$ cat src/rtl/uart_result_writer.sv
// Serialises an N_BYTES payload over an 8N1 UART line, byte 0 first, with
// the bytes sent back-to-back and a one-cycle done pulse at the end of the burst.
module uart_result_writer #(
  parameter int c_clkfreq  = 100_000_000,
  parameter int c_baudrate = 115_200,
  parameter int N_BYTES    = 10
) (
  input  logic                   clk,
  input  logic                   rst,
  input  logic                   start_i,
  input  logic [8*N_BYTES-1:0]   data_i,
  output logic                   tx_o,
  output logic                   busy_o,
  output logic                   tx_done_tick_o
);

  localparam int BIT_TICKS = c_clkfreq / c_baudrate;
  localparam int TICK_W    = $clog2(BIT_TICKS);
  localparam int BYTE_W    = $clog2(N_BYTES + 1);
  localparam logic [TICK_W-1:0] TICK_MAX  = TICK_W'(BIT_TICKS - 1);
  localparam logic [BYTE_W-1:0] LAST_BYTE = BYTE_W'(N_BYTES - 1);

  typedef enum logic [1:0] {IDLE, START, DATA, STOP} state_t;

  state_t                 state, state_next;
  logic [TICK_W-1:0]      tick_cnt, tick_next;
  logic [2:0]             bit_cnt, bit_next;
  logic [BYTE_W-1:0]      byte_cnt, byte_next;
  logic [8*N_BYTES-1:0]   shreg, shreg_next;
  logic                   tx_next, busy_next, done_next;
  logic                   period_end;

  always_ff @(posedge clk) begin
    if (rst) begin
      state          <= IDLE;
      tick_cnt       <= '0;
      bit_cnt        <= '0;
      byte_cnt       <= '0;
      tx_o           <= 1'b1;
      busy_o         <= 1'b0;
      tx_done_tick_o <= 1'b0;
    end else begin
      state          <= state_next;
      tick_cnt       <= tick_next;
      bit_cnt        <= bit_next;
      byte_cnt       <= byte_next;
      tx_o           <= tx_next;
      busy_o         <= busy_next;
      tx_done_tick_o <= done_next;
    end
  end

  // Payload buffer carries no control meaning, so it is left out of reset.
  always_ff @(posedge clk) begin
    shreg <= shreg_next;
  end

  always_comb begin
    state_next = state;
    tick_next  = tick_cnt;
    bit_next   = bit_cnt;
    byte_next  = byte_cnt;
    shreg_next = shreg;
    tx_next    = tx_o;
    busy_next  = busy_o;
    done_next  = 1'b0;
    period_end = (tick_cnt == TICK_MAX);

    case (state)
      IDLE: begin
        // A start coinciding with the done pulse is dropped deliberately.
        if (start_i && !tx_done_tick_o) begin
          state_next = START;
          shreg_next = data_i;
          tx_next    = 1'b0;
          busy_next  = 1'b1;
          tick_next  = '0;
          bit_next   = '0;
          byte_next  = '0;
        end
      end
      START: begin
        if (period_end) begin
          tick_next  = '0;
          state_next = DATA;
          tx_next    = shreg[0];
        end else begin
          tick_next = tick_cnt + 1'b1;
        end
      end
      DATA: begin
        if (period_end) begin
          tick_next  = '0;
          shreg_next = shreg >> 1;
          bit_next   = bit_cnt + 3'd1;
          if (bit_cnt == 3'd7) begin
            state_next = STOP;
            tx_next    = 1'b1;
          end else begin
            tx_next = shreg[1];
          end
        end else begin
          tick_next = tick_cnt + 1'b1;
        end
      end
      STOP: begin
        if (period_end) begin
          tick_next = '0;
          if (byte_cnt == LAST_BYTE) begin
            state_next = IDLE;
            byte_next  = '0;
            busy_next  = 1'b0;
            done_next  = 1'b1;
          end else begin
            byte_next  = byte_cnt + 1'b1;
            state_next = START;
            tx_next    = 1'b0;
          end
        end else begin
          tick_next = tick_cnt + 1'b1;
        end
      end
      default: state_next = IDLE;
    endcase
  end

endmodule

$ cat config.mk
export PLATFORM = ihp-sg13g2
export DESIGN_NAME = uart_result_writer
export DESIGN_NICKNAME = d
export VERILOG_FILES = /design/src/rtl/uart_result_writer.sv
export SDC_FILE = /design/constraint.sdc
export NUM_CORES = 1
export LEC_CHECK = 0
export ABC_AREA = 1
export BUFFER_PORTS_ARGS = -buffer_cell sg13g2_buf_2
export CAP_MARGIN = 20
export CORE_MARGIN = 20
export CORE_UTILIZATION = 40
export DETAILED_ROUTE_END_ITERATION = 12
export MAX_ROUTING_LAYER = Metal4
export SLEW_MARGIN = 15
export SYNTH_ARGS = -nofsm -noshare
export SYNTH_HDL_FRONTEND = slang
export SYNTH_SLANG_ARGS = --single-unit
$ cat constraint.sdc
create_clock -name clk -period 1.9 [get_ports clk]
set_clock_uncertainty 0.2 [all_clocks]
set_input_delay 0 -clock clk [delete_from_list [all_inputs] [get_ports clk]]
set_output_delay 0 -clock clk [all_outputs]
set_load 0.1 [all_outputs]
$ cat ihp-sg13g2_excerpts/config.mk
# Excerpt of ihp-sg13g2/config.mk
# A value set with ?= is a default, which the design's own settings replace.
export DONT_USE_CELLS += \
sg13g2_lgcp_1 \
sg13g2_sighold \
sg13g2_slgcp_1 \
sg13g2_dfrbp_2
export IO_PLACER_V ?= Metal2
export IO_PLACER_H ?= Metal3
export MIN_ROUTING_LAYER    ?= Metal2
export MAX_ROUTING_LAYER    ?= Metal5
$ cat ihp-sg13g2_excerpts/tech.lef
# Excerpt of ihp-sg13g2/lef/sg13g2_tech.lef
LAYER Metal1
  TYPE ROUTING ;
  DIRECTION HORIZONTAL ;
  PITCH 0.42 ;
  WIDTH 0.16 ;
END Metal1
LAYER Metal2
  TYPE ROUTING ;
  DIRECTION VERTICAL ;
  PITCH 0.48 ;
  WIDTH 0.20 ;
END Metal2
LAYER Metal3
  TYPE ROUTING ;
  DIRECTION HORIZONTAL ;
  PITCH 0.42 ;
  WIDTH 0.20 ;
END Metal3
LAYER Metal4
  TYPE ROUTING ;
  DIRECTION VERTICAL ;
  PITCH 0.48 ;
  WIDTH 0.20 ;
END Metal4
LAYER Metal5
  TYPE ROUTING ;
  DIRECTION HORIZONTAL ;
  PITCH 0.42 ;
  WIDTH 0.20 ;
END Metal5
# Excerpt of ihp-sg13g2/lef/sg13g2_stdcell.lef
SITE CoreSite
  CLASS CORE ;
  SIZE 0.48 BY 3.78 ;
END CoreSite
$ cat ihp-sg13g2_excerpts/setRC.tcl
# Excerpt of ihp-sg13g2/setRC.tcl
# kohm/um and pF/um, for estimates until the routed wires are extracted.
set_layer_rc -layer Metal2 -resistance 2.53519E-03 -capacitance 1.69121E-04
set_layer_rc -layer Metal3 -resistance 1.54329E-03 -capacitance 1.82832E-04
set_layer_rc -layer Metal4 -resistance 6.31424E-04 -capacitance 1.66454E-04
set_layer_rc -layer Metal5 -resistance 6.84051E-04 -capacitance 8.57431E-05
set_wire_rc -signal -resistance 2.07259E-03 -capacitance 1.73072E-04
set_wire_rc -clock -resistance 2.48603E-03 -capacitance 1.44812E-04
$ cat ihp-sg13g2_excerpts/cells.lib
/* Parts of the Liberty data used for synthesis and timing (excerpt, values as in the source). It
   holds, for a selection of cell families, the type with the most total area after synthesis of run
   1. It also covers part of the worst setup path after layout of run 1. Delay tables are given for
   some arcs of that path. Where several tables fit an arc's edges, the slowest sets its delay;
   tables that set no delay on this path are left out. The other tables are samples, cut to their
   first index points. Everything else is left out. */
/* ihp-sg13g2/lib/sg13g2_stdcell_typ_1p20V_25C.lib */
library (sg13g2_stdcell_typ_1p20V_25C) {
  delay_model : table_lookup;
  capacitive_load_unit (1,pf);
  leakage_power_unit : "1pW";
  time_unit : "1ns";
  voltage_unit : "1V";
  nom_temperature : 25;
  nom_voltage : 1.2;
  operating_conditions (sg13g2_stdcell_typ_1p20V_25C) {
    process : 1;
    temperature : 25;
    voltage : 1.2;
  }
  power_lut_template (POWER_7x7ds1) {
    variable_1 : input_transition_time;
    variable_2 : total_output_net_capacitance;
  }
  lu_table_template (TIMING_DELAY_7x7ds1) {
    variable_1 : input_net_transition;
    variable_2 : total_output_net_capacitance;
  }
  power_lut_template (passive_POWER_7x1ds1) {
    variable_1 : input_transition_time;
  }
  cell (sg13g2_a21oi_2) {
    area : 14.5152;
    cell_leakage_power : 228.946;
    pin (Y) {
      direction : "output";
      function : "!((A1*A2)+B1)";
      timing () {
        related_pin : "B1";
        timing_sense : negative_unate;
        timing_type : combinational;
        when : "(A1 * !A2)";
        cell_rise (TIMING_DELAY_7x7ds1) {
          index_1 ("0.0186, 0.0966, 0.174, 0.3294, 0.6408, 1.263, 2.5074");
          index_2 ("0.001, 0.0468, 0.078, 0.1296, 0.216, 0.36, 0.6");
          values ( \
            "0.0401992, 0.177198, 0.267732, 0.416975, 0.666553, 1.08196, 1.77466", \
            "0.0660543, 0.212434, 0.303201, 0.452871, 0.702881, 1.11871, 1.81278", \
            "0.0811689, 0.246335, 0.338157, 0.487712, 0.737717, 1.15453, 1.84717", \
            "0.101726, 0.305888, 0.406276, 0.560024, 0.810386, 1.22611, 1.91903", \
            "0.129708, 0.396979, 0.519972, 0.694218, 0.957056, 1.37613, 2.06865", \
            "0.166471, 0.522301, 0.680492, 0.899651, 1.20706, 1.66057, 2.36242", \
            "0.214104, 0.6855, 0.900527, 1.18816, 1.58371, 2.13, 2.91472" \
          );
        }
      }
      internal_power () {
        related_pin : "B1";
        rise_power (POWER_7x7ds1) {
          index_1 ("0.0186, 0.0966, 0.174");
          index_2 ("0.001, 0.0468, 0.078");
          values ( \
            "0.00431505, 0.00530775, 0.00522684", \
            "0.00430171, 0.00487837, 0.00482695", \
            "0.00475726, 0.00464051, 0.0047836" \
          );
        }
      }
    }
    pin (A1) {
      direction : "input";
      capacitance : 0.00581304;
    }
    pin (A2) {
      direction : "input";
      capacitance : 0.00608028;
    }
    pin (B1) {
      direction : "input";
      capacitance : 0.00564011;
    }
  }
  cell (sg13g2_buf_1) {
    area : 7.2576;
    pin (X) {
      direction : "output";
      function : "A";
      timing () {
        related_pin : "A";
        timing_sense : positive_unate;
        timing_type : combinational;
        cell_rise (TIMING_DELAY_7x7ds1) {
          index_1 ("0.0186, 0.0966, 0.174, 0.3294, 0.6408, 1.263, 2.5074");
          index_2 ("0.001, 0.0234, 0.039, 0.0648, 0.108, 0.18, 0.3");
          values ( \
            "0.0497009, 0.115315, 0.158891, 0.230819, 0.350969, 0.551218, 0.884669", \
            "0.0829743, 0.149228, 0.192875, 0.26469, 0.385024, 0.585176, 0.91895", \
            "0.103788, 0.170779, 0.214343, 0.286279, 0.406452, 0.606907, 0.940268", \
            "0.132908, 0.202704, 0.246186, 0.317797, 0.437829, 0.63809, 0.971759", \
            "0.172056, 0.249008, 0.292117, 0.363637, 0.483223, 0.683356, 1.01661", \
            "0.224761, 0.315172, 0.358203, 0.429152, 0.5489, 0.747993, 1.08054", \
            "0.295565, 0.406667, 0.45348, 0.525325, 0.64542, 0.845755, 1.1786" \
          );
        }
      }
    }
    pin (A) {
      direction : "input";
      capacitance : 0.00226339;
    }
  }
  cell (sg13g2_dfrbpq_1) {
    area : 48.9888;
    cell_leakage_power : 510.516;
    pin (Q) {
      direction : "output";
      function : "IQ";
    }
    pin (CLK) {
      direction : "input";
      capacitance : 0.00276968;
      internal_power () {
        rise_power (passive_POWER_7x1ds1) {
          index_1 ("0.0186, 0.0966");
          values ( \
            "0.0110468, 0.0106605" \
          );
        }
      }
    }
    pin (D) {
      direction : "input";
      capacitance : 0.00141962;
    }
    pin (RESET_B) {
      direction : "input";
      capacitance : 0.00508666;
    }
    ff (IQ,IQN) {
      clear : "RESET_B'";
      clocked_on : "CLK";
      next_state : "D";
    }
  }
  cell (sg13g2_nand2b_1) {
    area : 9.072;
    cell_leakage_power : 128.618;
    pin (Y) {
      direction : "output";
      function : "!(!A_N*B)";
    }
    pin (A_N) {
      direction : "input";
      capacitance : 0.00224218;
    }
    pin (B) {
      direction : "input";
      capacitance : 0.00302537;
    }
  }
  cell (sg13g2_nor2_1) {
    area : 7.2576;
    cell_leakage_power : 82.9235;
    pin (Y) {
      direction : "output";
      function : "!(A+B)";
    }
    pin (A) {
      direction : "input";
      capacitance : 0.00304068;
    }
    pin (B) {
      direction : "input";
      capacitance : 0.00291906;
    }
  }
  cell (sg13g2_o21ai_1) {
    area : 9.072;
    cell_leakage_power : 126.64;
    pin (Y) {
      direction : "output";
      function : "!((A1+A2)*B1)";
    }
    pin (A1) {
      direction : "input";
      capacitance : 0.00337155;
    }
    pin (A2) {
      direction : "input";
      capacitance : 0.0033406;
    }
    pin (B1) {
      direction : "input";
      capacitance : 0.00320963;
    }
  }
}
# After elaboration in Yosys (flattened, before gate mapping)
# Cells that the tools add are included.
# totals
register_bits	102
latchBits	0
ram_bits	0
rom_bits	0
inputBits	83
memories	0
# op_classes
addsub	3
multipliers	0
n_div	0
order_cmp	0
eq_ne	13
shifts	0
n_mux	32
n_bitwise	2
n_reduce_logical	12
# op_table
op	n
80-bit two-way mux	2
80-bit one-hot mux with 2 select lines	1
10-bit two-way mux	2
10-bit one-hot mux with 2 select lines	1
2-bit inequality test, second input constant	7
4-bit two-way mux	3
1-bit two-way mux	11
10-bit by 1-bit adder with 10-bit output, second input constant	1
10-bit == test, second input constant	1
2-bit two-way mux	5
5-bit AND reduction	2
2-bit one-hot mux with 4 select lines	1
4-bit one-hot mux with 2 select lines	1
3-bit two-way mux	2
3-bit one-hot mux with 2 select lines	1
3-bit AND reduction	2
3-bit OR reduction	2
4-bit by 1-bit adder with 4-bit output, second input constant	1
2-bit == test, second input constant	2
4-bit == test, second input constant	1
1-bit one-hot mux with 4 select lines	1
4-bit AND reduction	1
2-bit nonzero test	2
3-bit by 1-bit adder with 3-bit output, second input constant	1
7 further kinds	8

# Longest topological paths before layout
# Gate-level depths: netlist of run 1.
# logic_depth
ltp_word	4
ltp_mapped	11
mapped_depth_nobuf	9

# Worst setup path after synthesis of run 1
# Ideal clock, no wire load.
# synth_path
path_type	register to register
from	register tx_done_tick_o
to	register shreg[0]
arrival_ps	1159
t_required_ps	1574
setup_slack_ps	414
stages_incl_launch_ff	10
synth_period_minus_slack_ps	1486
path_cell_list	dfrbpq_1 inv_1 a21o_1 buf_8 nand2_2 nor2_2 buf_8 buf_16 buf_16 o21ai_1
# synth_via
elab_chain_cells	4
# synth_lines
item	line_no	source
start, declared	14	output logic tx_done_tick_o
start signal, assigned	49	tx_done_tick_o <= done_next;
1-bit zero test	72	if (start_i && !tx_done_tick_o) begin
1-bit logical AND	72	
2-bit inequality test (no line)	--	
3-bit AND reduction (no line)	--	
end signal, assigned	55	shreg <= shreg_next;
end, declared	29	logic [8*N_BYTES-1:0] shreg, shreg_next;
# Every way passes these cells.
# A chain may end at the register's enable or synchronous reset.

# Final worst setup path of run 1
# layout_path
from	register state[1]
to	register shreg[56]
# layout_via
elab_chain_cells	3
elab_cells_between_ends	7
# layout_lines
item	line_no	source
start, declared	25	state_t state, state_next;
start signal, assigned	43	state <= state_next;
2-bit == test or 2-bit zero test (tied branches)	69	case (state)
2-bit inequality test (no line) or 2-bit nonzero test (tied branches)	--	
3-bit AND reduction (no line)	--	
# Several ways; a longest one is shown, not always the timed one.

# Cells and area after synthesis of run 1, for the excerpt's cell types
# synth_cell_usage
lib_cell	n	area_um2
dfrbpq_1	102	4996.9
a21oi_2	81	1175.7
o21ai_1	89	807.4
nand2b_1	81	734.8
nor2_1	93	675.0
buf_1	11	79.8
types not in the excerpt (22)	146	1756.3
all cells	603	10225.9

# Worst setup path after layout of run 1, arc by arc
# With extracted wires. A load is pins plus wire; the timer also models wire resistance, so a delay can differ from the table's value at that load.
# layout_path_start
path_type	register to register
launch_clk_at_ns	0.3055
# layout_arcs
lib_cell	arc	edge_in_out	wire_delay_in_ns	in_slew_ns	load_cap_pF	arc_delay_ns
dfrbpq_1	CLK to Q	rise to rise	0.0000	0.0305	0.0339	0.2564
nor2_2	A to Y	rise to fall	0.0003	0.1429	0.0133	0.0853
inv_4	A to Y	fall to rise	0.0002	0.0540	0.0321	0.0500
a21o_1	B1 to X	rise to rise	0.0004	0.0445	0.0313	0.1526
nand2_2	B to Y	rise to fall	0.0006	0.1352	0.0123	0.0940
nor2_2	B to Y	fall to rise	0.0002	0.0583	0.0166	0.0937
buf_8	A to X	rise to rise	0.0001	0.0910	0.0421	0.1069
buf_4	A to X	rise to rise	0.0008	0.0360	0.0078	0.0857
buf_1	A to X	rise to rise	0.0000	0.0261	0.0326	0.1442
buf_1	A to X	rise to rise	0.0003	0.1384	0.0355	0.1941
nor2_1	B to Y	rise to fall	0.0010	0.1505	0.0066	0.0742
a21oi_2	B1 to Y	fall to rise	0.0000	0.0500	0.0031	0.0571
# layout_path_end
arrival_ns	1.7037
t_required_ns	1.8810
setup_slack_ns	0.1773

==> impl_metrics.xml, run 1 <==
<?xml version="1.0" encoding="UTF-8"?>
<metrics>
  <group name="clock_tree">
    <metric name="ctsHtreeMaxLevel" unit="">4</metric>
    <metric name="setup_buffers_after_cts" unit="">0</metric>
    <metric name="tritoncts_clock_tree" unit="">done</metric>
    <metric name="cts_max_path_buffers" unit="">2</metric>
    <metric name="cts.clk_slew.worst_paths" unit="ns">0.03</metric>
    <metric name="numClockSinks" unit="">102</metric>
    <metric name="cts_root_buffer" unit="">sg13g2_buf_8</metric>
    <metric name="clkLatencyLatePin" unit="ns">0.31</metric>
    <metric name="cts_made_buffers" unit="">17</metric>
  </group>
  <group name="sta">
    <metric name="report.final.hold_viol_count" unit="">0</metric>
    <metric name="max_freq" unit="GHz">0.580</metric>
    <metric name="finalSetupViolCount" unit="">0</metric>
    <metric name="setup_repair_after_global_routing_missed_its_margin" unit="">false</metric>
    <metric name="timing_max_transition_violations_final" unit="">0</metric>
    <metric name="final_period_minus_worst_setup_slack" unit="ns">1.72</metric>
    <metric name="timing_worst_slew_pin_value" unit="ns">0.215</metric>
    <metric name="timing.slew.headroom" unit="%">91.4</metric>
    <metric name="max_fanout_violation_count" unit="">1</metric>
    <metric name="tns" unit="ns">0</metric>
    <metric name="post-route-period-util" unit="%">90.7</metric>
  </group>
  <group name="grt">
    <metric name="maximum_number_of_pins_on_one_net_before_global_route_repair" unit="">17</metric>
    <metric name="number_of_antenna_violations_at_the_first_check_in_global_routing" unit="">0</metric>
    <metric name="global_route.usage.total" unit="%">8.79</metric>
    <metric name="via_count_of_the_first_global_routing_pass" unit="">4947</metric>
    <metric name="grt_pass1_wl" unit="um">29800</metric>
    <metric name="grt-ovfl-total" unit="">0</metric>
  </group>
  <group name="min_path">
    <metric name="min_delay_path_depth" unit="">4</metric>
    <metric name="min_path_type" unit="">in -&gt; reg</metric>
  </group>
  <group name="setup_path">
    <metric name="endpoint_kind" unit="">flop</metric>
    <metric name="worst-r2r-cell-count" unit="">11</metric>
    <metric name="criticalPathCategory" unit="">reg -&gt; reg</metric>
    <metric name="crit_fanout" unit="">8</metric>
    <metric name="required" unit="ns">1.88</metric>
    <metric name="cp_data_arrival_time" unit="ns">1.70</metric>
    <metric name="timing.critical_path.cells" unit="">nor2_2 &gt; inv_4 &gt; a21o_1 &gt; nand2_2 &gt; nor2_2 &gt; buf_8 &gt; buf_4 &gt; buf_1 &gt; buf_1 &gt; nor2_1 &gt; a21oi_2</metric>
    <metric name="max_stage_delay" unit="ns">0.26</metric>
    <metric name="crit_path_start_kind" unit="">flop</metric>
    <metric name="crit_path_top_delay_cell" unit="">sg13g2_dfrbpq_1</metric>
  </group>
  <group name="routing">
    <metric name="routed_via_density" unit="">5.00</metric>
    <metric name="postRouteWirelength" unit="um">18400</metric>
    <metric name="avgRoutedWirePerCell" unit="um">19.8</metric>
    <metric name="drt_first_iter_violations" unit="">170</metric>
    <metric name="detailedRoute.firstPassIterationCount" unit="">4</metric>
    <metric name="vias" unit="">4646</metric>
    <metric name="route.antenna.remaining_nets" unit="">0</metric>
    <metric name="drc" unit="">0</metric>
  </group>
  <group name="layout">
    <metric name="finalNetCount" unit="">1004</metric>
    <metric name="layout-drive-gt1-share" unit="%">22.2</metric>
    <metric name="syn_to_final_growth" unit="%">33.2</metric>
    <metric name="antennaDiodeCount" unit="">0</metric>
    <metric name="fin_area" unit="um^2">13600</metric>
    <metric name="final_cell_mix" unit="">102 x sg13g2_dfrbpq_1, 102 x sg13g2_tiehi, 93 x sg13g2_nor2_1</metric>
  </group>
  <group name="power">
    <metric name="leakage" unit="nW">789</metric>
    <metric name="max-vdd-ir-drop" unit="V">0.0205</metric>
    <metric name="p_seq_share" unit="%">48.4</metric>
    <metric name="power_frac_comb" unit="%">30.4</metric>
    <metric name="p_sw" unit="mW">2.42</metric>
    <metric name="internal_power" unit="mW">6.60</metric>
    <metric name="pwr-share-clk" unit="%">21.2</metric>
    <metric name="p_per_area" unit="nW/um^2">662</metric>
    <metric name="power.switching_fraction" unit="%">26.9</metric>
  </group>
  <group name="placed_design">
    <metric name="dp.final_hpwl" unit="um">13700</metric>
    <metric name="detailed_place.area" unit="um^2">11500</metric>
    <metric name="port_buffers" unit="">85</metric>
    <metric name="routabilityCongestion" unit="">0.664</metric>
  </group>
  <group name="job">
    <metric name="max_cap_viol_count" unit="">0</metric>
  </group>
  <group name="floorplan">
    <metric name="die_y" unit="um">200</metric>
    <metric name="die_x" unit="um">200</metric>
    <metric name="tapCellCount" unit="">0</metric>
    <metric name="ioPinCount" unit="">86</metric>
    <metric name="starting_density_of_the_core" unit="%">41.4</metric>
    <metric name="core_area" unit="um^2">24700</metric>
    <metric name="rows" unit="">41</metric>
    <metric name="design.die.area" unit="um^2">40000</metric>
  </group>
  <group name="logic_synthesis">
    <metric name="yosysSeqAreaShare" unit="%">48.9</metric>
    <metric name="postSynthRegisterBits" unit="">102</metric>
    <metric name="post-synth-top-area-cell" unit="">sg13g2_dfrbpq_1</metric>
    <metric name="synthesis.area" unit="um^2">10200</metric>
    <metric name="synthesis.yosys.warnings" unit="">1</metric>
    <metric name="mean_post_synth_cell_area" unit="um^2">17.0</metric>
    <metric name="postSynthCellCount" unit="">603</metric>
    <metric name="yosys-top-cells-area" unit="">sg13g2_dfrbpq_1 49%, sg13g2_a21oi_2 11%, sg13g2_o21ai_1 7.9%, sg13g2_nand2b_1 7.2%, sg13g2_nor2_1 6.6%</metric>
    <metric name="post_synth_num_cell_types" unit="">28</metric>
    <metric name="synth_flop_type" unit="">sg13g2_dfrbpq_1</metric>
    <metric name="synthDominantCellAreaShare" unit="%">48.9</metric>
  </group>
  <group name="outcome">
    <metric name="outcome" unit="">finished with violations</metric>
    <metric name="violated_checks" unit="">fanout limit</metric>
  </group>
</metrics>
==> cells in the mapped netlist (4+ instances only) <==
library cell / n
sg13g2_a21oi_1: 13
sg13g2_a21oi_2: 81
sg13g2_buf_1: 11
sg13g2_buf_16: 9
sg13g2_buf_2: 10
sg13g2_buf_8: 12
sg13g2_dfrbpq_1: 102
sg13g2_inv_1: 25
sg13g2_nand2_1: 33
sg13g2_nand2b_1: 81
sg13g2_nand3_1: 11
sg13g2_nor2_1: 93
sg13g2_nor2_2: 4
sg13g2_nor3_1: 7
sg13g2_o21ai_1: 89
==> layer usage <==
| metal | global-route usage [%] | part of all wire [%] | routed length [um] | vias to the layer above |
|---|---|---|---|---|
| Metal1 | - | - | - | 2625 |
| Metal2 | 17.0 | 60 | 11000 | 1983 |
| Metal3 | 9.14 | 39 | 7190 | 38 |
| Metal4 | 0.0784 | 1.1 | 194 | 0 |
| Metal5 | - | 0 | 0 | - |
==> metrics by stage <==
stage	hold WS, ns	cells	utilization (%)	total power, mW	setup WS (ns)
after floorplan	-0.0971	704	-	7.01	0.414
after detailed placement	-0.0285	819	46.4	7.02	0.143
after CTS	0.0123	928	55.1	9.08	0.127
final	0.0869	929	55.1	9.02	0.177
after global placement	-0.0280	818	46.3	6.90	0.338
after global routing	0.0764	929	55.1	9.51	0.00581
==> layout make-up <==
cell class,count,area [um^2]
fill,1378,11100
sequential,102,5000
multi-input combinational,431,4200
timing repair buffer,241,2730
clock buffer,17,749
tie,102,740
inverter,26,147
clock inverter,10,54.4
==> critical path: cells and delay by family (launching register included) <==
family	cells	cell delay, ns
compound gates	2	0.21
buf+inv	5	0.58
flops	1	0.26
simple gates	4	0.34
==> power by group through the flow <==
stage	clock (mW)	sequential, mW	combinational, mW
3_3_place_gp	0	4.36	2.54
6_report	1.91	4.36	2.75
5_1_grt	2.04	4.43	3.05
3_5_place_dp	0	4.39	2.63
4_1_cts	1.96	4.37	2.75
2_1_floorplan	0	4.35	2.66
==> kinds of logic (layout without fill, tap and decap cells) <==
logic type	Yosys count	in the layout	synth area share, %
compound gates	188	188	21.2
xor+xnor	4	4	0.568
buf+inv	69	294	10.0
flops	102	102	48.9
other cells	1	102	0.0710
simple gates	239	239	19.3
==> path summary, 6_finish.rpt <==
kind,startpoint,endpoint,slack [ns]
max,state[1]$_SDFFE_PP0P_,shreg[56]$_DFFE_PP_,0.18
max reg2reg,state[1]$_SDFFE_PP0P_,shreg[56]$_DFFE_PP_,0.18
min reg2reg,bit_cnt[1]$_SDFFE_PP0P_,bit_cnt[1]$_SDFFE_PP0P_,0.10
min,data_i[79],shreg[79]$_SDFFCE_PP0P_,0.09
==> registers in the layout (all words and copies together), names as in the netlist <==
| signal | flops |
|---|---|
| tx_o | 1 |
| tick_cnt | 10 |
| tx_done_tick_o | 1 |
| state | 2 |
| bit_cnt | 3 |
| busy_o | 1 |
| byte_cnt | 4 |
| shreg | 80 |
==> timing repair <==
action	CTS	global route
endpoints found under the hold margin	102	1
gates resized for setup	0	2
setup endpoints to repair	0	4
hold buffers	82	1
(Power assumes the default switching activity.)
==> inputs of run 2 (changes only) <==
Settings changed: BUFFER_PORTS_ARGS -buffer_cell sg13g2_buf_2 to unset, DONT_BUFFER_PORTS set to 1.
==> run 2 against run 1 <==
  * The flow still finishes with violations (fanout limit)
  * Critical path type unchanged
  * Count of clock-buffer cells in the layout did not move
  * Power decreased by 0.22%
  * Non-clock buffer count fell by 90
  * Wire length shrank 5.6%
==> impl_metrics.xml, run 2 (synthesis results as in run 1) <==
<?xml version="1.0" encoding="UTF-8"?>
<metrics>
  <group name="floorplan">
    <metric name="starting_density_of_the_core" unit="%">41.4</metric>
    <metric name="rows" unit="">41</metric>
    <metric name="die_x" unit="um">200</metric>
    <metric name="ioPinCount" unit="">86</metric>
    <metric name="design.die.area" unit="um^2">40000</metric>
    <metric name="tapCellCount" unit="">0</metric>
    <metric name="die_y" unit="um">200</metric>
    <metric name="core_area" unit="um^2">24700</metric>
  </group>
  <group name="sta">
    <metric name="hold-worst-slack" unit="ns">0.0211</metric>
    <metric name="tns" unit="ns">0</metric>
    <metric name="report.final.hold_viol_count" unit="">0</metric>
    <metric name="max_fanout_violation_count" unit="">1</metric>
    <metric name="timing.slew.headroom" unit="%">81.3</metric>
    <metric name="final_period_minus_worst_setup_slack" unit="ns">1.69</metric>
    <metric name="setup_repair_after_global_routing_missed_its_margin" unit="">false</metric>
    <metric name="post-route-period-util" unit="%">88.9</metric>
    <metric name="finalSetupViolCount" unit="">0</metric>
    <metric name="setup_slack" unit="ns">0.211</metric>
    <metric name="timing_worst_slew_pin_value" unit="ns">0.470</metric>
    <metric name="max_freq" unit="GHz">0.592</metric>
    <metric name="timing_max_transition_violations_final" unit="">0</metric>
  </group>
  <group name="setup_path">
    <metric name="crit_path_start_kind" unit="">flop</metric>
    <metric name="critPathTopFamily" unit="">buffers and inverters</metric>
    <metric name="crit_path_top_delay_cell" unit="">sg13g2_dlygate4sd3_1</metric>
    <metric name="cp_data_arrival_time" unit="ns">1.67</metric>
    <metric name="criticalPathCategory" unit="">reg -&gt; reg</metric>
    <metric name="timing.critical_path.cells" unit="">nand2_2 &gt; nor2_2 &gt; nand3_1 &gt; buf_1 &gt; nand2_1 &gt; nand2_1 &gt; inv_1 &gt; nand2_1 &gt; a21oi_1 &gt; dlygate4sd3_1</metric>
    <metric name="max_stage_delay" unit="ns">0.38</metric>
    <metric name="cp_num_buf_inv" unit="">3</metric>
    <metric name="required" unit="ns">1.88</metric>
    <metric name="endpoint_kind" unit="">flop</metric>
    <metric name="crit_fanout" unit="">5</metric>
    <metric name="crit_top_cell" unit="">sg13g2_nand2_1</metric>
  </group>
  <group name="layout">
    <metric name="regMostFlops" unit="">shreg</metric>
    <metric name="antennaDiodeCount" unit="">0</metric>
    <metric name="finalNetCount" unit="">914</metric>
    <metric name="final_cells" unit="">839</metric>
    <metric name="top_flop_regs" unit="">shreg x80, tick_cnt x10, byte_cnt x4</metric>
    <metric name="layout-drive-gt1-share" unit="%">15.5</metric>
    <metric name="final_cell_mix" unit="">102 x sg13g2_dfrbpq_1, 102 x sg13g2_tiehi, 93 x sg13g2_nor2_1</metric>
    <metric name="largest_register_ffs" unit="">80</metric>
    <metric name="fin_area" unit="um^2">12800</metric>
    <metric name="final_util" unit="%">52.0</metric>
    <metric name="syn_to_final_growth" unit="%">25.6</metric>
  </group>
  <group name="routing">
    <metric name="drt_first_iter_violations" unit="">140</metric>
    <metric name="routed_via_density" unit="">5.19</metric>
    <metric name="postRouteWirelength" unit="um">17300</metric>
    <metric name="drc" unit="">0</metric>
    <metric name="avgRoutedWirePerCell" unit="um">20.6</metric>
    <metric name="vias" unit="">4355</metric>
    <metric name="route.antenna.remaining_nets" unit="">0</metric>
    <metric name="detailedRoute.firstPassIterationCount" unit="">4</metric>
  </group>
  <group name="grt">
    <metric name="via_count_of_the_first_global_routing_pass" unit="">4627</metric>
    <metric name="maximum_number_of_pins_on_one_net_before_global_route_repair" unit="">17</metric>
    <metric name="number_of_antenna_violations_at_the_first_check_in_global_routing" unit="">0</metric>
    <metric name="grt_pass1_wl" unit="um">27900</metric>
    <metric name="global_route.usage.total" unit="%">8.29</metric>
    <metric name="grt-ovfl-total" unit="">0</metric>
  </group>
  <group name="clock_tree">
    <metric name="clkLatencyLatePin" unit="ns">0.30</metric>
    <metric name="tritoncts_clock_tree" unit="">done</metric>
    <metric name="ctsHtreeMaxLevel" unit="">4</metric>
    <metric name="cts_root_buffer" unit="">sg13g2_buf_8</metric>
    <metric name="cts.clk_slew.worst_paths" unit="ns">0.03</metric>
    <metric name="cts_made_buffers" unit="">17</metric>
    <metric name="numClockSinks" unit="">102</metric>
    <metric name="cts_max_path_buffers" unit="">2</metric>
  </group>
  <group name="min_path">
    <metric name="min_path_type" unit="">in -&gt; reg</metric>
  </group>
  <group name="placed_design">
    <metric name="routabilityCongestion" unit="">0.657</metric>
    <metric name="port_buffers" unit="">0</metric>
    <metric name="place.detailed.instances" unit="">728</metric>
    <metric name="detailed_place.area" unit="um^2">10700</metric>
    <metric name="placement.setup.worst_slack" unit="ns">0.295</metric>
    <metric name="dp.final_hpwl" unit="um">12900</metric>
  </group>
  <group name="outcome">
    <metric name="outcome" unit="">finished with violations</metric>
    <metric name="violated_checks" unit="">fanout limit</metric>
  </group>
  <group name="power">
    <metric name="report.power.total" unit="mW">9.00</metric>
    <metric name="p_per_area" unit="nW/um^2">701</metric>
    <metric name="max-vdd-ir-drop" unit="V">0.0185</metric>
    <metric name="leakage" unit="nW">831</metric>
  </group>
  <group name="job">
    <metric name="max_cap_viol_count" unit="">0</metric>
  </group>
</metrics>
## run 2: final cells by class
class / count / area, um^2
tie: 102 / 740
sequential: 102 / 5000
timing repair buffer: 151 / 1960
clock buffer: 17 / 749
inverter: 26 / 147
fill: 1382 / 11800
clock inverter: 10 / 54.4
multi-input combinational: 431 / 4200
## run 2: repair_timing
item	CTS	global route
endpoints found under the hold margin	102	0
setup buffers	0	0
gates resized for setup	0	0
hold buffers	83	0
## run 2: path summary, 6_finish.rpt
path,startpoint,to,slack (ns),cells after the start
worst min register to register,bit_cnt[1]$_SDFFE_PP0P_,bit_cnt[1]$_SDFFE_PP0P_,0.09,2
worst max-delay path,tick_cnt[0]$_SDFFE_PP0P_,state[0]$_SDFFE_PP0P_,0.21,10
worst min-delay path,rst,byte_cnt[3]$_SDFFE_PP0P_,0.02,2
worst max register to register,tick_cnt[0]$_SDFFE_PP0P_,state[0]$_SDFFE_PP0P_,0.21,10
## run 2: power by group
| part | internal (mW) | switching (mW) |
|---|---|---|
| Combinational | 1.23 | 1.47 |
| Clock | 1.28 | 0.632 |
| Sequential | 4.09 | 0.305 |
| Total | 6.60 | 2.40 |
## run 2: routing by layer
metal / vias to the layer above / GRT usage [%] / routed length (um)
Metal5: - / - / 0
Metal2: 1872 / 15.5 / 9990
Metal3: 48 / 9.08 / 7110
Metal1: 2435 / - / -
Metal4: 0 / 0.0448 / 230
==> inputs of run 3 (changes only) <==
Settings changed: ABC_AREA 1 to unset.
==> run 3 against run 2 <==
  * The flow still finishes with violations (fanout limit)
  * Cell count decreased by 1.1%
  * Critical path depth decreased by 3
  * Synthesized cell count decreased by 2.0%
  * Clock power about the same
  * First-iteration DRC count increased by 64%
  * Register-to-register slack improved by 0.09 ns
  * Die area decreased by 6.8%
  * Non-clock buffer count increased by 4
  * Sequential share of layout area increased by 1.3 points
  * Power decreased by 36%
  * Count of clock-buffer cells in the layout unchanged
  * Sequential power decreased by 23%
  * Largest cell class unchanged
  * Highest routed layer unchanged
==> impl_metrics.xml, run 3 <==
<?xml version="1.0" encoding="UTF-8"?>
<metrics>
  <group name="outcome">
    <metric name="outcome" unit="">finished with violations</metric>
    <metric name="violated_checks" unit="">fanout limit</metric>
  </group>
  <group name="floorplan">
    <metric name="design.die.area" unit="um^2">37200</metric>
    <metric name="die_x" unit="um">193</metric>
    <metric name="die_y" unit="um">193</metric>
    <metric name="tapCellCount" unit="">0</metric>
    <metric name="ioPinCount" unit="">86</metric>
    <metric name="starting_density_of_the_core" unit="%">41.6</metric>
    <metric name="core_area" unit="um^2">22500</metric>
    <metric name="rows" unit="">39</metric>
  </group>
  <group name="min_path">
    <metric name="min_delay_path_depth" unit="">3</metric>
    <metric name="whs_endpoint" unit="">shreg[79]$_SDFFCE_PP0P_</metric>
    <metric name="min_path_type" unit="">in -&gt; reg</metric>
    <metric name="timing.hold.worst.start" unit="">data_i[79]</metric>
  </group>
  <group name="sta">
    <metric name="timing_worst_slew_pin_value" unit="ns">0.443</metric>
    <metric name="final_period_minus_worst_setup_slack" unit="ns">1.60</metric>
    <metric name="max_freq" unit="GHz">0.625</metric>
    <metric name="timing.slew.headroom" unit="%">82.3</metric>
    <metric name="hold-worst-slack" unit="ns">0.0196</metric>
    <metric name="finalSetupViolCount" unit="">0</metric>
    <metric name="report.final.hold_viol_count" unit="">0</metric>
    <metric name="post-route-period-util" unit="%">84.2</metric>
    <metric name="max_fanout_violation_count" unit="">1</metric>
    <metric name="setup_repair_after_global_routing_missed_its_margin" unit="">false</metric>
    <metric name="timing_max_transition_violations_final" unit="">0</metric>
    <metric name="tns" unit="ns">0</metric>
  </group>
  <group name="setup_path">
    <metric name="crit_fanout" unit="">8</metric>
    <metric name="rr_endpoint" unit="">shreg[67]$_DFFE_PP_</metric>
    <metric name="endpoint_kind" unit="">flop</metric>
    <metric name="crit_path_start_kind" unit="">flop</metric>
    <metric name="crit_top_cell" unit="">sg13g2_buf_1</metric>
    <metric name="criticalPathCategory" unit="">reg -&gt; reg</metric>
    <metric name="timing.rr.start" unit="">tick_cnt[0]$_SDFFE_PP0P_</metric>
    <metric name="crit_path_top_delay_cell" unit="">sg13g2_dfrbpq_1</metric>
    <metric name="required" unit="ns">1.87</metric>
    <metric name="max_stage_delay" unit="ns">0.24</metric>
    <metric name="reg2reg_setup_slack" unit="ns">0.30</metric>
    <metric name="cp_data_arrival_time" unit="ns">1.57</metric>
    <metric name="cp_num_buf_inv" unit="">3</metric>
    <metric name="critPathTopFamily" unit="">buffers and inverters</metric>
    <metric name="timing.critical_path.cells" unit="">nand3b_1 &gt; nor3_2 &gt; o21ai_1 &gt; buf_1 &gt; buf_1 &gt; buf_1 &gt; o21ai_1</metric>
    <metric name="worst-r2r-cell-count" unit="">7</metric>
  </group>
  <group name="layout">
    <metric name="layout-drive-gt1-share" unit="%">3.37</metric>
    <metric name="top_flop_regs" unit="">shreg x80, tick_cnt x10, byte_cnt x4</metric>
    <metric name="final_cells" unit="">830</metric>
    <metric name="final_cell_mix" unit="">102 x sg13g2_dfrbpq_1, 102 x sg13g2_tiehi, 100 x sg13g2_a21oi_1</metric>
    <metric name="largest_register_ffs" unit="">80</metric>
    <metric name="regMostFlops" unit="">shreg</metric>
    <metric name="fillers" unit="">1257</metric>
    <metric name="syn_to_final_growth" unit="%">32.7</metric>
    <metric name="antennaDiodeCount" unit="">0</metric>
    <metric name="finalNetCount" unit="">905</metric>
    <metric name="fin_area" unit="um^2">12400</metric>
    <metric name="multi_input_gate_area" unit="um^2">3880</metric>
    <metric name="sequential_cell_area" unit="um^2">5000</metric>
  </group>
  <group name="clock_tree">
    <metric name="tritoncts_clock_tree" unit="">done</metric>
    <metric name="clkLatencyLatePin" unit="ns">0.31</metric>
    <metric name="cts_made_buffers" unit="">17</metric>
    <metric name="cts.clk_slew.worst_paths" unit="ns">0.03</metric>
    <metric name="count_of_hold_buffers_inserted_by_post_cts_repair" unit="">82</metric>
    <metric name="numClockSinks" unit="">102</metric>
    <metric name="cts_max_path_buffers" unit="">2</metric>
    <metric name="ctsHtreeMaxLevel" unit="">4</metric>
    <metric name="cts_root_buffer" unit="">sg13g2_buf_8</metric>
    <metric name="setup_buffers_after_cts" unit="">0</metric>
    <metric name="cts_resized" unit="">0</metric>
  </group>
  <group name="routing">
    <metric name="postRouteWirelength" unit="um">18000</metric>
    <metric name="vias" unit="">4503</metric>
    <metric name="route.antenna.remaining_nets" unit="">0</metric>
    <metric name="detailedRoute.firstPassIterationCount" unit="">4</metric>
    <metric name="drt_first_iter_violations" unit="">229</metric>
    <metric name="drc" unit="">0</metric>
    <metric name="avgRoutedWirePerCell" unit="um">21.7</metric>
    <metric name="routed_via_density" unit="">5.43</metric>
  </group>
  <group name="grt">
    <metric name="number_of_antenna_violations_at_the_first_check_in_global_routing" unit="">0</metric>
    <metric name="via_count_of_the_first_global_routing_pass" unit="">4577</metric>
    <metric name="global_route.usage.total" unit="%">9.28</metric>
    <metric name="grt-ovfl-total" unit="">0</metric>
    <metric name="grt_pass1_wl" unit="um">28500</metric>
    <metric name="maximum_number_of_pins_on_one_net_before_global_route_repair" unit="">22</metric>
  </group>
  <group name="logic_synthesis">
    <metric name="yosys-top-cells-area" unit="">sg13g2_dfrbpq_1 53%, sg13g2_a21oi_1 9.7%, sg13g2_o21ai_1 8.4%, sg13g2_and2_1 7.9%, sg13g2_nand2_1 7.0%</metric>
    <metric name="yosys.area_share.xor_xnor" unit="%">0.620</metric>
    <metric name="synth_comb_area_leader" unit="">simple AND/OR/NAND/NOR gates</metric>
    <metric name="post-synth-top-area-cell" unit="">sg13g2_dfrbpq_1</metric>
    <metric name="yosysSeqAreaShare" unit="%">53.4</metric>
    <metric name="synthesis.yosys.warnings" unit="">1</metric>
    <metric name="yosys.cell_count.top_type" unit="">sg13g2_dfrbpq_1</metric>
    <metric name="synthDominantCellAreaShare" unit="%">53.4</metric>
    <metric name="mean_post_synth_cell_area" unit="um^2">15.8</metric>
    <metric name="synth-simple-area-share" unit="%">21.7</metric>
    <metric name="post_synth_num_cell_types" unit="">30</metric>
    <metric name="synth_common_cells" unit="">102 x sg13g2_dfrbpq_1, 100 x sg13g2_a21oi_1, 90 x sg13g2_nand2_1, 87 x sg13g2_o21ai_1, 81 x sg13g2_and2_1</metric>
    <metric name="synth_flop_type" unit="">sg13g2_dfrbpq_1</metric>
    <metric name="synth_compound_gate_area_share" unit="%">18.8</metric>
    <metric name="synth.mux.area_fraction" unit="%">0.388</metric>
    <metric name="postSynthRegisterBits" unit="">102</metric>
    <metric name="postSynthCellCount" unit="">591</metric>
    <metric name="synthesis.area" unit="um^2">9360</metric>
  </group>
  <group name="power">
    <metric name="p_per_area" unit="nW/um^2">464</metric>
    <metric name="max-vdd-ir-drop" unit="V">0.00920</metric>
    <metric name="leakage" unit="nW">713</metric>
  </group>
  <group name="placed_design">
    <metric name="port_buffers" unit="">0</metric>
    <metric name="routabilityCongestion" unit="">0.655</metric>
    <metric name="detailed_place.area" unit="um^2">10300</metric>
    <metric name="dp.final_hpwl" unit="um">13100</metric>
    <metric name="place.detailed.instances" unit="">718</metric>
  </group>
  <group name="job">
    <metric name="max_cap_viol_count" unit="">0</metric>
  </group>
</metrics>
run 3: cell types whose count changed in the layout (fill, tap and decap cells not counted), moves of 4 or more:
cell,delta
sg13g2_a21oi_1,+87
sg13g2_a21oi_2,-81
sg13g2_and2_1,+81
sg13g2_nand2b_1,-76
sg13g2_nor2_1,-68
sg13g2_nand2_1,+57
sg13g2_inv_1,-19
sg13g2_buf_1,+17
sg13g2_buf_2,-12
sg13g2_nand3b_1,+4
sg13g2_nor2_2,-4
sg13g2_or3_1,+4
run 3: worst register-to-register path, stage by stage, from the launching register on:
cell,delay [ns]
sg13g2_dfrbpq_1,0.24
sg13g2_nand3b_1,0.20
sg13g2_nor3_2,0.15
sg13g2_o21ai_1,0.11
sg13g2_buf_1,0.11
sg13g2_buf_1,0.15
sg13g2_buf_1,0.17
sg13g2_o21ai_1,0.12
run 3: metal layers:
layer / share of wire (%) / wire (um) / GRT usage [%] / vias to the layer above
Metal1: - / - / - / 2450
Metal2: 58 / 10500 / 18.3 / 1983
Metal3: 40 / 7180 / 9.50 / 70
Metal4: 1.9 / 348 / 0 / 0
Metal5: 0 / 0 / - / -
run 3: report_power, final:
group,internal (mW),switching [mW],total [mW]
Combinational,0.223,0.237,0.460
Clock,1.28,0.656,1.93
Sequential,3.26,0.105,3.37
Total,4.76,0.998,5.76
run 3: worst max-delay path by stage:
| stage | startpoint | end | slack, ns | depth (start not counted) |
|---|---|---|---|---|
| after floorplan | tx_done_tick_o$_SDFF_PP0_ | shreg[43]$_DFFE_PP_ | 0.43 | 8 |
| after global placement | state[1]$_SDFFE_PP0P_ | shreg[76]$_DFFE_PP_ | 0.38 | 6 |
| after detailed placement | tick_cnt[0]$_SDFFE_PP0P_ | shreg[42]$_DFFE_PP_ | 0.33 | 7 |
| after CTS | tick_cnt[0]$_SDFFE_PP0P_ | shreg[42]$_DFFE_PP_ | 0.31 | 7 |
| after global routing | tick_cnt[6]$_SDFFE_PP0P_ | shreg[25]$_DFFE_PP_ | 0.16 | 7 |
| final | tick_cnt[0]$_SDFFE_PP0P_ | shreg[67]$_DFFE_PP_ | 0.30 | 7 |
run 3: final cells by class:
type,count,area share (%)
clock buffers,17,6.03
clock inverters,10,0.438
inverters,6,0.263
multi-input cells,438,31.3
flip-flops and latches,102,40.2
tie cells,102,5.96
repair buffers,155,15.8
run 3: cell families (layout without fill, tap and decap cells):
group                     Yosys count  count (layout)
DFF                               102             102
muxes                               2               2
xor gates and xnor gates            4               4
buffers and inverters              50             188
other                               1             102
and+or+nand+nor                   240             240
AOI/OAI and AO/OA                 192             192
run 3: metrics by stage:
stage	setup slack, ns	utilization, %	power, mW
3_5_place_dp	0.331	45.6	3.74
6_report	0.301	55.2	5.76
3_3_place_gp	0.385	45.6	3.71
5_1_grt	0.161	55.2	5.97
4_1_cts	0.308	55.1	5.80
2_1_floorplan	0.427	-	3.65
